--- src/rtl/debug_run_ctrl.sv ---
// ---------------------------------------------------------------------------
// DebugRunCtrl (module debug_run_ctrl)
//
// Purpose:
//   Debug-unit sequencer sitting between the UART receiver and the MIPS
//   pipeline. Host command bytes select what happens next:
//     'L' loads a program (4 bytes per word, MSB first) into instruction
//         memory until the HALT word has been written,
//     'C' runs the pipeline continuously until it retires HALT,
//     'S' enters single-step mode, after which every 'N' executes one step.
//   At every stop point a dump of the machine state is requested from the
//   TX interface, and the sequencer waits for it to complete.
//
// Ports:
//   i_clk         system clock
//   i_reset       synchronous, active-high reset
//   i_rx_data     received UART byte, valid when i_rx_done is high
//   i_rx_done     one-cycle strobe per received byte
//   i_halt        pipeline has retired HALT (level)
//   i_dump_done   TX interface finished sending the dump (pulse)
//   o_imem_we     instruction memory write strobe
//   o_imem_addr   instruction memory word address
//   o_imem_data   instruction word to write
//   o_cpu_reset   holds the pipeline in reset
//   o_cpu_valid   pipeline advance enable (continuous mode)
//   o_exec_mode   0 = continuous, 1 = step
//   o_step        one-cycle step pulse
//   o_dump_start  one-cycle dump request to the TX interface
//   o_done        program finished and final dump sent
//   o_error       sticky: a load filled imem without seeing the HALT word
// ---------------------------------------------------------------------------
module debug_run_ctrl #(
    parameter int          IMEM_AW   = 8,
    parameter logic [31:0] HALT_WORD = 32'hFC000000,
    parameter logic [7:0]  CMD_LOAD  = 8'h4C,
    parameter logic [7:0]  CMD_CONT  = 8'h43,
    parameter logic [7:0]  CMD_STEP  = 8'h53,
    parameter logic [7:0]  CMD_NEXT  = 8'h4E
) (
    input  logic               i_clk,
    input  logic               i_reset,
    input  logic [7:0]         i_rx_data,
    input  logic               i_rx_done,
    input  logic               i_halt,
    input  logic               i_dump_done,
    output logic               o_imem_we,
    output logic [IMEM_AW-1:0] o_imem_addr,
    output logic [31:0]        o_imem_data,
    output logic               o_cpu_reset,
    output logic               o_cpu_valid,
    output logic               o_exec_mode,
    output logic               o_step,
    output logic               o_dump_start,
    output logic               o_done,
    output logic               o_error
);

    typedef enum logic [2:0] {
        IDLE,
        LOAD,
        READY,
        RUN,
        STEP_WAIT,
        DUMP,
        FINISH
    } state_t;

    localparam logic [IMEM_AW-1:0] ADDR_MAX = '1;
    localparam logic [IMEM_AW-1:0] ADDR_ONE = {{(IMEM_AW-1){1'b0}}, 1'b1};

    state_t             state_q, state_d;
    logic [IMEM_AW-1:0] addr_q, addr_d;
    logic [31:0]        word_q, word_d;
    logic [1:0]         byteCnt_q, byteCnt_d;
    logic               we_q, we_d;
    logic               mode_q, mode_d;
    logic               step_q, step_d;
    logic               dumpStart_q, dumpStart_d;
    logic               error_q, error_d;

    // State register. Reset aborts any load or dump in progress and throws
    // away a partially assembled word.
    always_ff @(posedge i_clk) begin
        if (i_reset) begin
            state_q     <= IDLE;
            addr_q      <= '0;
            word_q      <= '0;
            byteCnt_q   <= '0;
            we_q        <= 1'b0;
            mode_q      <= 1'b0;
            step_q      <= 1'b0;
            dumpStart_q <= 1'b0;
            error_q     <= 1'b0;
        end else begin
            state_q     <= state_d;
            addr_q      <= addr_d;
            word_q      <= word_d;
            byteCnt_q   <= byteCnt_d;
            we_q        <= we_d;
            mode_q      <= mode_d;
            step_q      <= step_d;
            dumpStart_q <= dumpStart_d;
            error_q     <= error_d;
        end
    end

    // Next-state logic. Strobes (write, step, dump request) default low so
    // that each is a single-cycle pulse registered on the cycle after the
    // event that caused it. Bytes not meaningful in the current state are
    // simply not looked at, which drops them.
    always_comb begin
        state_d     = state_q;
        addr_d      = addr_q;
        word_d      = word_q;
        byteCnt_d   = byteCnt_q;
        we_d        = 1'b0;
        mode_d      = mode_q;
        step_d      = 1'b0;
        dumpStart_d = 1'b0;
        error_d     = error_q;

        case (state_q)
            IDLE: begin
                if (i_rx_done && i_rx_data == CMD_LOAD) begin
                    state_d   = LOAD;
                    addr_d    = '0;
                    byteCnt_d = '0;
                    error_d   = 1'b0;
                end
            end

            LOAD: begin
                // The write strobe cycle decides what follows the word:
                // the HALT word ends the load, a full memory without it is
                // an error, otherwise move on to the next address.
                if (we_q) begin
                    if (word_q == HALT_WORD) begin
                        state_d = READY;
                        if (addr_q != ADDR_MAX) begin
                            addr_d = addr_q + ADDR_ONE;
                        end
                    end else if (addr_q == ADDR_MAX) begin
                        state_d = IDLE;
                        error_d = 1'b1;
                    end else begin
                        addr_d = addr_q + ADDR_ONE;
                    end
                end
                // Bytes are only assembled while we are staying in LOAD.
                if (i_rx_done && state_d == LOAD) begin
                    word_d    = {word_q[23:0], i_rx_data};
                    byteCnt_d = byteCnt_q + 2'd1;
                    if (byteCnt_q == 2'd3) begin
                        we_d = 1'b1;
                    end
                end
            end

            READY: begin
                if (i_rx_done) begin
                    if (i_rx_data == CMD_CONT) begin
                        state_d = RUN;
                        mode_d  = 1'b0;
                    end else if (i_rx_data == CMD_STEP) begin
                        state_d = STEP_WAIT;
                        mode_d  = 1'b1;
                    end else if (i_rx_data == CMD_LOAD) begin
                        state_d   = LOAD;
                        addr_d    = '0;
                        byteCnt_d = '0;
                        error_d   = 1'b0;
                    end
                end
            end

            RUN: begin
                if (i_halt) begin
                    state_d     = DUMP;
                    dumpStart_d = 1'b1;
                end
            end

            STEP_WAIT: begin
                // A retired HALT takes priority over a pending step command:
                // the machine is finished, so only the final dump happens.
                if (i_halt) begin
                    state_d     = DUMP;
                    dumpStart_d = 1'b1;
                end else if (i_rx_done && i_rx_data == CMD_NEXT) begin
                    state_d     = DUMP;
                    dumpStart_d = 1'b1;
                    step_d      = 1'b1;
                end
            end

            DUMP: begin
                // Continuous mode only gets here through HALT, so anything
                // other than step mode without HALT is the final dump.
                if (i_dump_done) begin
                    if (i_halt || !mode_q) begin
                        state_d = FINISH;
                    end else begin
                        state_d = STEP_WAIT;
                    end
                end
            end

            FINISH: begin
                if (i_rx_done && i_rx_data == CMD_LOAD) begin
                    state_d   = LOAD;
                    addr_d    = '0;
                    byteCnt_d = '0;
                    error_d   = 1'b0;
                end
            end

            default: begin
                state_d = IDLE;
            end
        endcase
    end

    // Output decode. The advance enable drops in the same cycle HALT is seen
    // so the pipeline never moves past the halting instruction.
    always_comb begin
        o_imem_we    = we_q;
        o_imem_addr  = addr_q;
        o_imem_data  = word_q;
        o_cpu_reset  = (state_q == IDLE) || (state_q == LOAD);
        o_cpu_valid  = (state_q == RUN) && !i_halt;
        o_exec_mode  = mode_q;
        o_step       = step_q;
        o_dump_start = dumpStart_q;
        o_done       = (state_q == FINISH);
        o_error      = error_q;
    end

endmodule

--- config.mk ---
export PLATFORM = asap7
export DESIGN_NAME = debug_run_ctrl
export DESIGN_NICKNAME = d
export VERILOG_FILES = /design/src/rtl/debug_run_ctrl.sv
export SDC_FILE = /design/constraint.sdc
export NUM_CORES = 1
export LEC_CHECK = 0
export BUFFER_PORTS_ARGS = -buffer_cell BUFx2_ASAP7_75t_R
export CORE_MARGIN = 1
export CORE_UTILIZATION = 45
export CORNER = BC
export DETAILED_ROUTE_END_ITERATION = 7
export PLACE_DENSITY_LB_ADDON = 0.1
export SYNTH_ARGS = -nofsm -noshare
export SYNTH_HDL_FRONTEND = slang
export SYNTH_SLANG_ARGS = --single-unit
--- constraint.sdc ---
# times in ps, capacitances in fF
create_clock -name i_clk -period 305 [get_ports i_clk]
set_clock_uncertainty 5 [all_clocks]
set_input_delay 15.25 -clock i_clk [delete_from_list [all_inputs] [get_ports i_clk]]
set_output_delay 15.25 -clock i_clk [all_outputs]
set_load 0.5 [all_outputs]
Yosys cells after proc, flatten, opt, wreduce, memory -nomap -nowiden
Cells that the tools add are included.
{"block": "word_totals", "word_cells": 112, "output_inout_bits": 48, "in_bits": 13, "reg_bits": 50}
{"block": "op_classes", "n_eq_ne": 30, "n_reduce_logical": 20, "n_addsub": 2, "muxes": 48, "n_bitwise": 3}
{"cell": "8-bit 2-to-1 mux", "n": 9}
{"cell": "3-bit 2-to-1 mux", "n": 13}
{"cell": "32-bit equality test, second input constant", "n": 1}
{"cell": "8-bit by 7-bit equality test with 1-bit output, second input constant", "n": 4}
{"cell": "8-bit case mux with 3 select lines", "n": 1}
{"cell": "2-bit != test, second input constant", "n": 10}
{"cell": "3-bit case mux with 6 select lines", "n": 1}
{"cell": "9-bit AND reduction", "n": 2}
{"cell": "1-bit 2-to-1 mux", "n": 14}
{"cell": "2-bit 2-to-1 mux", "n": 7}
{"cell": "3-bit equality test, second input constant", "n": 3}
{"cell": "3-bit != test, second input constant", "n": 3}
{"cell": "8-bit by 1-bit adder with 8-bit output, second input constant", "n": 1}
{"cell": "8-bit equality test, second input constant", "n": 1}
{"cell": "8-bit != test, second input constant", "n": 1}
{"cell": "7-bit AND reduction", "n": 1}
{"cell": "3-bit by 1-bit equality test with 1-bit output, second input constant", "n": 2}
{"cell": "3-bit by 2-bit equality test with 1-bit output, second input constant", "n": 2}
{"cell": "2-bit case mux with 3 select lines", "n": 1}
{"cell": "6-bit AND reduction", "n": 1}
{"cell": "3-bit OR reduction", "n": 2}
{"cell": "1-bit logical AND", "n": 4}
{"cell": "4-bit != test, second input constant", "n": 1}
{"cell": "3-bit logical NOT", "n": 1}
{"cell": "other kinds (13)", "n": 17}

Longest topological paths before layout
Gate-level depths: netlist of run 1.
{"block": "logic_depth", "depth_word": 9, "mapped_depth": 9}

Worst setup path after synthesis of run 1
Ideal clock, no wire load.
{"block": "synth_path", "path_kind": "register to register", "from": "reg addr_q[0], in the netlist o_imem_addr[0]", "to": "reg byteCnt_q[1]", "setup_ps": 15.1, "path_stages_with_launch": 9, "slack_ps": 53.5, "arrival_ps": 231.4, "path_cell_list": "DFFHQNx1 -> OR5x1 -> OR4x1 -> AND2x4 -> OA211x2 -> BUFx6f -> NOR2x1 -> BUFx3 -> AO211x2"}
{"block": "synth_between", "elab_chain_cells": 9}
{"item": "start, declared", "line": "72", "rtl": "logic [IMEM_AW-1:0] addr_q, addr_d;"}
{"item": "start signal, assigned", "line": "96", "rtl": "addr_q <= addr_d;"}
{"item": "8-bit equality test", "line": "142", "rtl": "end else if (addr_q == ADDR_MAX) begin"}
{"item": "3-bit 2-to-1 mux", "line": "142"}
{"item": "3-bit 2-to-1 mux", "line": "137", "rtl": "if (word_q == HALT_WORD) begin"}
{"item": "3-bit 2-to-1 mux", "line": "136", "rtl": "if (we_q) begin"}
{"item": "3-bit 2-to-1 mux", "line": "122", "rtl": "case (state_q)"}
{"item": "3-bit by 1-bit equality test with 1-bit output", "line": "150", "rtl": "if (i_rx_done && state_d == LOAD) begin"}
{"item": "1-bit logical AND", "line": "150"}
{"item": "2-bit != test (no source line)"}
{"item": "7-bit AND reduction (no source line)"}
{"item": "end signal, assigned", "line": "98", "rtl": "byteCnt_q <= byteCnt_d;"}
{"item": "end, declared", "line": "74", "rtl": "logic [1:0] byteCnt_q, byteCnt_d;"}
Every way passes these cells. The select of a mux whose other input is x is not followed.
A chain may end at the register's enable or synchronous reset.

Final worst setup path of run 1
{"block": "layout_path", "from": "reg addr_q[0], in the netlist o_imem_addr[0]", "to": "reg word_q[18], in the netlist o_imem_data[18]"}
{"block": "layout_between", "elab_chain_cells": 8}
{"item": "8-bit equality test", "line": "142"}
{"item": "3-bit 2-to-1 mux", "line": "142"}
{"item": "3-bit 2-to-1 mux", "line": "137"}
{"item": "3-bit 2-to-1 mux", "line": "136"}
{"item": "3-bit 2-to-1 mux", "line": "122"}
{"item": "3-bit by 1-bit equality test with 1-bit output", "line": "150"}
{"item": "1-bit logical AND", "line": "150"}
{"item": "2-bit AND reduction (no source line)"}
{"item": "end signal, assigned", "line": "97", "rtl": "word_q <= word_d;"}
{"item": "end, declared", "line": "73", "rtl": "logic [31:0] word_q, word_d;"}
Every way passes these cells. The select of a mux whose other input is x is not followed.

==> flow_summary.toml, run 1 <==
[clocking]
cts_sinks = 50
path_clk_slew_ps = 35
cts_setup_buffers = 0
hold_buffers = 15
cts-resized-gates = 0
clockBufferDepth = 2
numCtsBuffers = 5
cts_tree = "done"
root_buffer = "BUFx2"
htreeDepth = 2
clock_latency_ps = 43

[global_route]
grt_overflow_total = 0
grt_max_degree = 38
grt_usage_pct = 7.91
first_global_vias = 2705
grt_pass1_wl_mm = 1.29

[worst_setup_path]
path_max_fanout = 33
r2r-start = "o_imem_addr[0]$_SDFFE_PP0P_"
cp_slowest_cell = "DFFHQNx1"
cp.arrival_ps = 295
cp_slowest_stage_delay_ps = 51
critPathKind = "reg2reg"
worst_path_most_repeated_cell = "OA211x2"
end_kind = "register"
crit_chain = "OR5x1, OR4x1, AND2x4, OA211x2, NOR2x1, BUFx3, OA211x2"
cp-start-kind = "register"
startpoint = "o_imem_addr[0]$_SDFFE_PP0P_"
required_ps = 333

[final_layout]
nets = 399
layout_common_cells = "84 x BUFx2, 63 x INVx1, 50 x DFFHQNx1, 45 x OA211x2, 41 x OR3x1"
drive_above_1_share_pct = 41.2
final_util_pct = 55.5
syn_to_final_growth_pct = 18.7
fillers = 465
mostFrequentLayoutCell = "BUFx2"
diodes = 0

[floorplanning]
start_util_pct = 46.7
num_rows = 33
die-width_um = 11.2
die_h_um = 11.2
die-area_um2 = 126
ios = 61
core-area_um2 = 81.8

[min_path]
hp-start = "i_rx_done"
hold_class = "in2reg"

[synth]
ys_types = 29
synth_cells = 314
ys_warn_count = 1
synthArstFlopShare_pct = 0
avgSynthCellArea_um2 = 0.122
syn_nets = 327
synth_area_um2 = 38.2
synth_ff_type = "DFFHQNx1"
yosysSeqAreaShare_pct = 38.2
ys_ff_latch = 50

[sta]
whs_ps = 4.11
drv_slew = 0
period_share_pct = 87.3
final.setup.tns_ps = 0
fmax_ghz = 3.75
tightest_slew_ps = 126
final_hold_viol_count = 0
rsz0062_at_grt = "no"
max_slew_margin_pct = 60.8
layout_min_cycle_time_ps = 266
setup_viol = 0

[detailed_routing]
detail_route.wl_per_cell_um = 1.83
vias = 3106
remaining_drc_errors = 0
drt_wl_total_um = 825
viasPerCell = 6.87
dr.pass1.iters = 4
first_iter_violations = 138
ant_nets = 0

[flow_run]
drv_cap = 0

[place]
hpwl_um = 602
io_buffers = 60
globalplace.congestion = 0.536

[pwr]
power_density_nw_per_um2 = 19800
ir_drop_mv = 4.70
p_leak_nw = 32.8

[run_status]
run_status = "complete, no violations"
## metal layers
| metal | share of wire, % | track usage, % | wire length, um | up-vias |
|---|---|---|---|---|
| M1 | - | - | - | 1238 |
| M4 | 9.0 | 2.68 | 74 | 35 |
| M7 | 0 | 0 | 0 | - |
| M3 | 46 | 14.9 | 378 | 180 |
| M6 | 0 | 0 | 0 | 0 |
| M2 | 42 | 18.9 | 345 | 1653 |
| M5 | 3.2 | 2.21 | 26 | 0 |
## final timing paths
kind | end | slack [ps] | cells after the start
setup / recovery | o_imem_data[18]$_SDFFE_PP0P_ | 39 | 7
hold / removal | o_step$_SDFF_PP0_ | 4 | 4
hold reg to reg | o_imem_addr[6]$_SDFFE_PP0P_ | 39 | 1
setup reg to reg | o_imem_data[18]$_SDFFE_PP0P_ | 39 | 7
## cell type report
class                           instances  area, um2  area share (%)
Tap cell                               66       1.92            4.24
Inverter                               63       2.76            6.08
Multi-Input combinational cell        181       19.0            41.9
Clock buffer                            6      0.598            1.32
Clock inverter                          1      0.117           0.257
Sequential cell                        50       14.6            32.1
Timing Repair Buffer                   85       6.40            14.1
## where the power goes
group | internal (mW) | switching [mW]
combinational | 0.216 | 0.188
clock | 0.0484 | 0.0831
sequential | 0.341 | 0.0239
total | 0.605 | 0.295
## through the flow
step	instances	power (mW)	worst slack [ps]	instance area (um2)
floorplan	314	0.698	53.5	38.2
global placement	426	0.773	49.6	43.3
detailed placement	426	0.775	47.9	43.3
CTS	448	0.903	47.9	45.1
global route	452	0.929	36.8	45.4
finish	452	0.900	38.6	45.4
## cell usage after synthesis (all sizes together), types with 3 or more instances
cell	n	area, um2
BUF	20	1.88
NOR3	4	0.642
NAND2	8	0.700
AND2	11	1.02
AND4	8	0.816
OR3	41	3.59
INV	63	2.76
AND3	11	0.962
OA21	6	0.612
AND5	3	0.350
OR4	9	0.919
AO21	4	0.350
DFFHQN	50	14.6
OA211	45	5.25
AOI21	5	0.583
OAI21	7	0.816
NOR2	6	0.525
## critical path: cells and delay by family, from the launching register on
family / cells / cell delay [ps]
AND/OR/NAND/NOR: 4 / 99
buffers and inverters: 1 / 28
AO/OA/AOI/OAI: 2 / 59
flip-flops: 1 / 51
## registers in the layout, summed over array words and instances, names as in the netlist
register      count
o_step            1
byteCnt_q         2
state_q           3
o_error           1
o_imem_addr       8
o_imem_data      32
o_imem_we         1
o_exec_mode       1
o_dump_start      1
## cell families after synthesis
| logic type | share of synthesized area [%] |
|---|---|
| and+or+nand+nor | 26.0 |
| AOI/OAI and AO/OA | 23.3 |
| xor gates and xnor gates | 0.420 |
| DFF | 38.2 |
| buffers and inverters | 12.1 |
Power figures use the tool's default switching activity.
==> run 2: changes to the inputs <==
--- a/config.mk
+++ b/config.mk
@@ -9,6 +9,7 @@
 export CORE_MARGIN = 1
 export CORE_UTILIZATION = 45
 export CORNER = BC
+export CTS_BUF_LIST = BUFx8_ASAP7_75t_R
 export DETAILED_ROUTE_END_ITERATION = 7
 export PLACE_DENSITY_LB_ADDON = 0.1
 export SYNTH_ARGS = -nofsm -noshare
==> constraint.sdc (replaced) <==
# times in ps, capacitances in fF
create_clock -name i_clk -period 330 [get_ports i_clk]
set_clock_uncertainty 5 [all_clocks]
set_input_delay 16.5 -clock i_clk [delete_from_list [all_inputs] [get_ports i_clk]]
set_output_delay 16.5 -clock i_clk [all_outputs]
set_load 0.5 [all_outputs]
==> run 2 against run 1 <==
Sequential power is 6.3% lower. Final area fell by 1.2%. Power is 4.3% lower. Largest power group unchanged. Clock-buffer cell count down 1. Critical path depth unchanged.
==> flow_summary.toml, run 2 (synthesis gave the netlist of run 1 again) <==
[run_status]
run_status = "complete, no violations"

[worst_setup_path]
crit_buf_inv = 1
path_max_fanout = 33
cp_slowest_cell = "DFFHQNx1"
path_delay_family = "simple AND/OR/NAND/NOR gates"
crit_chain = "OR5x1, OR4x1, AND2x4, OA211x2, NOR2x1, BUFx3, AO211x2"
cp-start-kind = "register"
cp.arrival_ps = 308
critPathKind = "reg2reg"
end_kind = "register"
cp_slowest_stage_delay_ps = 47
required_ps = 356

[detailed_routing]
dr.pass1.iters = 4
ant_nets = 0
drt_wl_total_um = 824
viasPerCell = 6.84
remaining_drc_errors = 0
first_iter_violations = 96
vias = 3011
detail_route.wl_per_cell_um = 1.87

[pwr]
p_total_mw = 0.862
swShare_pct = 32.1
p_leak_nw = 32.5
power_switching_mw = 0.276
p_int_mw = 0.586
power_density_nw_per_um2 = 19200
power_frac_seq_pct = 39.7
combPwrFrac_pct = 42.4
pwr-share-clk_pct = 17.9
ir_drop_mv = 5.15

[sta]
final_hold_viol_count = 0
setup_viol = 0
tightest_slew_ps = 102
period_share_pct = 85.4
fmax_ghz = 3.55
rsz0062_at_grt = "no"
final.setup.tns_ps = 0
max_slew_margin_pct = 68.2
layout_min_cycle_time_ps = 282
fin_ws_ps = 48.0
drv_slew = 0

[clocking]
clockBufferDepth = 2
cts_sinks = 50
cts-resized-gates = 0
root_buffer = "BUFx8"
path_clk_slew_ps = 16
cts_setup_buffers = 0
cts_tree = "done"
clock_latency_ps = 39
hold_buffers = 8
htreeDepth = 2
numCtsBuffers = 5

[place]
io_buffers = 60
pre_cts_ws_ps = 48.7
globalplace.congestion = 0.536
place_area_um2 = 43.2
hpwl_um = 605

[global_route]
grt_pass1_wl_mm = 1.34
grt_max_degree = 38
grt_usage_pct = 8.31
grt_overflow_total = 0
first_global_vias = 2867

[final_layout]
largest_reg_flops = 32
mostFrequentLayoutCell = "BUFx2"
diodes = 0
drive_above_1_share_pct = 39.3
fin_area_um2 = 44.8
nets = 387
final_util_pct = 54.8
layout_common_cells = "68 x BUFx2, 63 x INVx1, 50 x DFFHQNx1, 45 x OA211x2, 41 x OR3x1"
syn_to_final_growth_pct = 17.3

[floorplanning]
num_rows = 33
ios = 61
die-width_um = 11.2
die_h_um = 11.2
die-area_um2 = 126
core-area_um2 = 81.8
start_util_pct = 46.7

[flow_run]
drv_cap = 0

[min_path]
hold_class = "in2reg"
## run 2: path summary, 6_finish.rpt
kind | from | endpoint | slack (ps) | cells past startpoint
max reg2reg | o_imem_addr[0]$_SDFFE_PP0P_ | byteCnt_q[1]$_SDFFE_PP0P_ | 48 | 7
min | i_rx_data[4] | o_imem_data[4]$_SDFFE_PP0P_ | 2 | 2
min reg2reg | o_imem_addr[6]$_SDFFE_PP0P_ | o_imem_addr[6]$_SDFFE_PP0P_ | 38 | 1
max | o_imem_addr[0]$_SDFFE_PP0P_ | byteCnt_q[1]$_SDFFE_PP0P_ | 48 | 7
## run 2: per-layer routing
layer  wire length [um]  global-route usage (%)  share of wire (%)
M5                   29                    2.48                3.5
M6                    0                       0                  0
M7                    0                       0                  0
M2                  334                    19.0                 41
M3                  382                    16.1                 46
M4                   78                    3.10                9.5
## run 2: layout make-up
cell class	instances	area, um2
repair buffers	73	5.51
well taps	66	1.92
clock buffers	5	0.875
flip-flops and latches	50	14.6
multi-input cells	181	19.0
clock inverters	2	0.175
fillers	486	37.0
inverters	63	2.76
## run 2: power groups by stage
stage          registers, mW  logic [mW]  clock network (mW)
3_5_place_dp           0.351       0.363                   0
2_1_floorplan          0.345       0.300                   0
4_1_cts                0.343       0.367               0.154
5_1_grt                0.345       0.383               0.161
6_report               0.342       0.365               0.154
3_3_place_gp           0.351       0.362                   0
## run 2: worst register-to-register path, delay by kind of cell, from the launching register on
family / cells / stage delay [ps]
buffers and inverters: 1 / 32
flip-flops: 1 / 47
AO/OA/AOI/OAI: 2 / 85
AND/OR/NAND/NOR: 4 / 107
## run 2: stage by stage
stage               hold slack [ps]  std cells
global route                   1.82        440
CTS                            1.56        440
floorplan                      9.54        314
global placement               30.7        425
finish                         1.81        440
detailed placement             30.1        425
==> run 3: changes to the inputs <==
==> constraint.sdc (replaced) <==
# times in ps, capacitances in fF
create_clock -name i_clk -period 330 [get_ports i_clk]
set_clock_uncertainty 5 [all_clocks]
set_input_delay 49.5 -clock i_clk [delete_from_list [all_inputs] [get_ports i_clk]]
set_output_delay 49.5 -clock i_clk [all_outputs]
set_load 0.5 [all_outputs]
==> run 3 against run 2 <==
Fmax decreased by 0.52%. Sequential share of layout area increased by 0.22 points. Clock power increased by 16%. Register-to-register slack about the same. Non-clock buffer count decreased by 8. Sequential power about the same. Power increased by 2.6%. Clock-buffer cell count increased by 2. Die area unchanged. Global-route usage decreased by 0.19 points. Cell count decreased by 1.6%.
==> flow_summary.toml, run 3 (synthesis gave the netlist of run 1 again) <==
[final_layout]
mostFrequentLayoutCell = "INVx1"
largest_reg_flops = 32
fin_area_um2 = 44.5
final_util_pct = 54.4
drive_above_1_share_pct = 38.1
nets = 379
diodes = 0
layout_common_cells = "63 x INVx1, 60 x BUFx2, 50 x DFFHQNx1, 45 x OA211x2, 41 x OR3x1"
syn_to_final_growth_pct = 16.5

[worst_setup_path]
crit_chain = "OR5x1, OR4x1, AND2x4, OA211x2, NOR2x1, BUFx3, AO211x2"
end_kind = "register"
cp_slowest_stage_delay_ps = 47
crit_buf_inv = 1
r2r_setup_slack_ps = 47
path_max_fanout = 33
cp-start-kind = "register"
path_delay_family = "simple AND/OR/NAND/NOR gates"
cp_slowest_cell = "DFFHQNx1"
required_ps = 356
cp.arrival_ps = 310
critPathKind = "reg2reg"

[floorplanning]
num_rows = 33
core-area_um2 = 81.8
die-width_um = 11.2
die-area_um2 = 126
start_util_pct = 46.7
die_h_um = 11.2
ios = 61

[clocking]
path_clk_slew_ps = 14
cts_sinks = 50
root_buffer = "BUFx8"
cts_tree = "done"
numCtsBuffers = 5
clockBufferDepth = 2
clock_latency_ps = 38
cts-resized-gates = 0
cts_setup_buffers = 0
hold_buffers = 0
htreeDepth = 2

[global_route]
grt_usage_pct = 8.12
first_global_vias = 2843
grt_max_degree = 38
grt_pass1_wl_mm = 1.32
grt_overflow_total = 0

[detailed_routing]
remaining_drc_errors = 0
viasPerCell = 7.10
first_iter_violations = 121
drt_wl_total_um = 818
ant_nets = 0
detail_route.wl_per_cell_um = 1.89
dr.pass1.iters = 3
vias = 3074

[sta]
rsz0062_at_grt = "no"
layout_min_cycle_time_ps = 283
final.setup.tns_ps = 0
max_slew_margin_pct = 56.9
fmax_ghz = 3.53
final_hold_viol_count = 0
whs_ps = 23.7
tightest_slew_ps = 138
period_share_pct = 85.9
drv_slew = 0
setup_viol = 0

[pwr]
ir_drop_mv = 5.20
p_leak_nw = 32.4
power_density_nw_per_um2 = 19900

[place]
io_buffers = 60
place_area_um2 = 43.2
globalplace.congestion = 0.538
hpwl_um = 601

[flow_run]
drv_cap = 0

[min_path]
hold_class = "in2reg"

[run_status]
run_status = "complete, no violations"
run 3: final timing paths:
| check | startpoint | to | cells after the start |
|---|---|---|---|
| worst min register to register | o_imem_addr[6]$_SDFFE_PP0P_ | o_imem_addr[6]$_SDFFE_PP0P_ | 1 |
| worst min-delay path | i_reset | o_imem_we$_SDFF_PP0_ | 2 |
| worst max register to register | o_imem_addr[0]$_SDFFE_PP0P_ | byteCnt_q[1]$_SDFFE_PP0P_ | 7 |
| worst max-delay path | o_imem_addr[0]$_SDFFE_PP0P_ | byteCnt_q[1]$_SDFFE_PP0P_ | 7 |
run 3: worst register-to-register path: stages (launching register included):
cell and delay, ps:
DFFHQNx1 47, OR5x1 44, OR4x1 31, AND2x4 16
OA211x2 46, NOR2x1 16, BUFx3 32, AO211x2 42
run 3: stage by stage:
step	power [mW]	worst slack, ps	std cells
after floorplan	0.645	78.5	314
after global placement	0.713	49.7	425
after detailed placement	0.715	47.4	425
after CTS	0.887	53.1	433
after global routing	0.912	41.8	433
final	0.884	46.6	433
run 3: layout make-up:
class	instances	area, um2
Fill cell	468	37.3
Multi-Input combinational cell	181	19.0
Sequential cell	50	14.6
Timing Repair Buffer	65	4.93
Inverter	63	2.76
Tap cell	66	1.92
Clock buffer	7	1.22
Clock inverter	1	0.102
run 3: routing by layer:
layer / routed length (um) / GRT usage (%)
M7: 0 / 0
M4: 76 / 2.61
M6: 0 / 0
M5: 32 / 2.61
M2: 339 / 19.3
M3: 369 / 15.2
run 3: report_power, final:
group	switching [mW]	internal [mW]	total (mW)	leakage [nW]
combinational	0.168	0.195	0.363	23.0
sequential	0.0262	0.316	0.342	8.23
clock	0.0798	0.0985	0.178	1.15
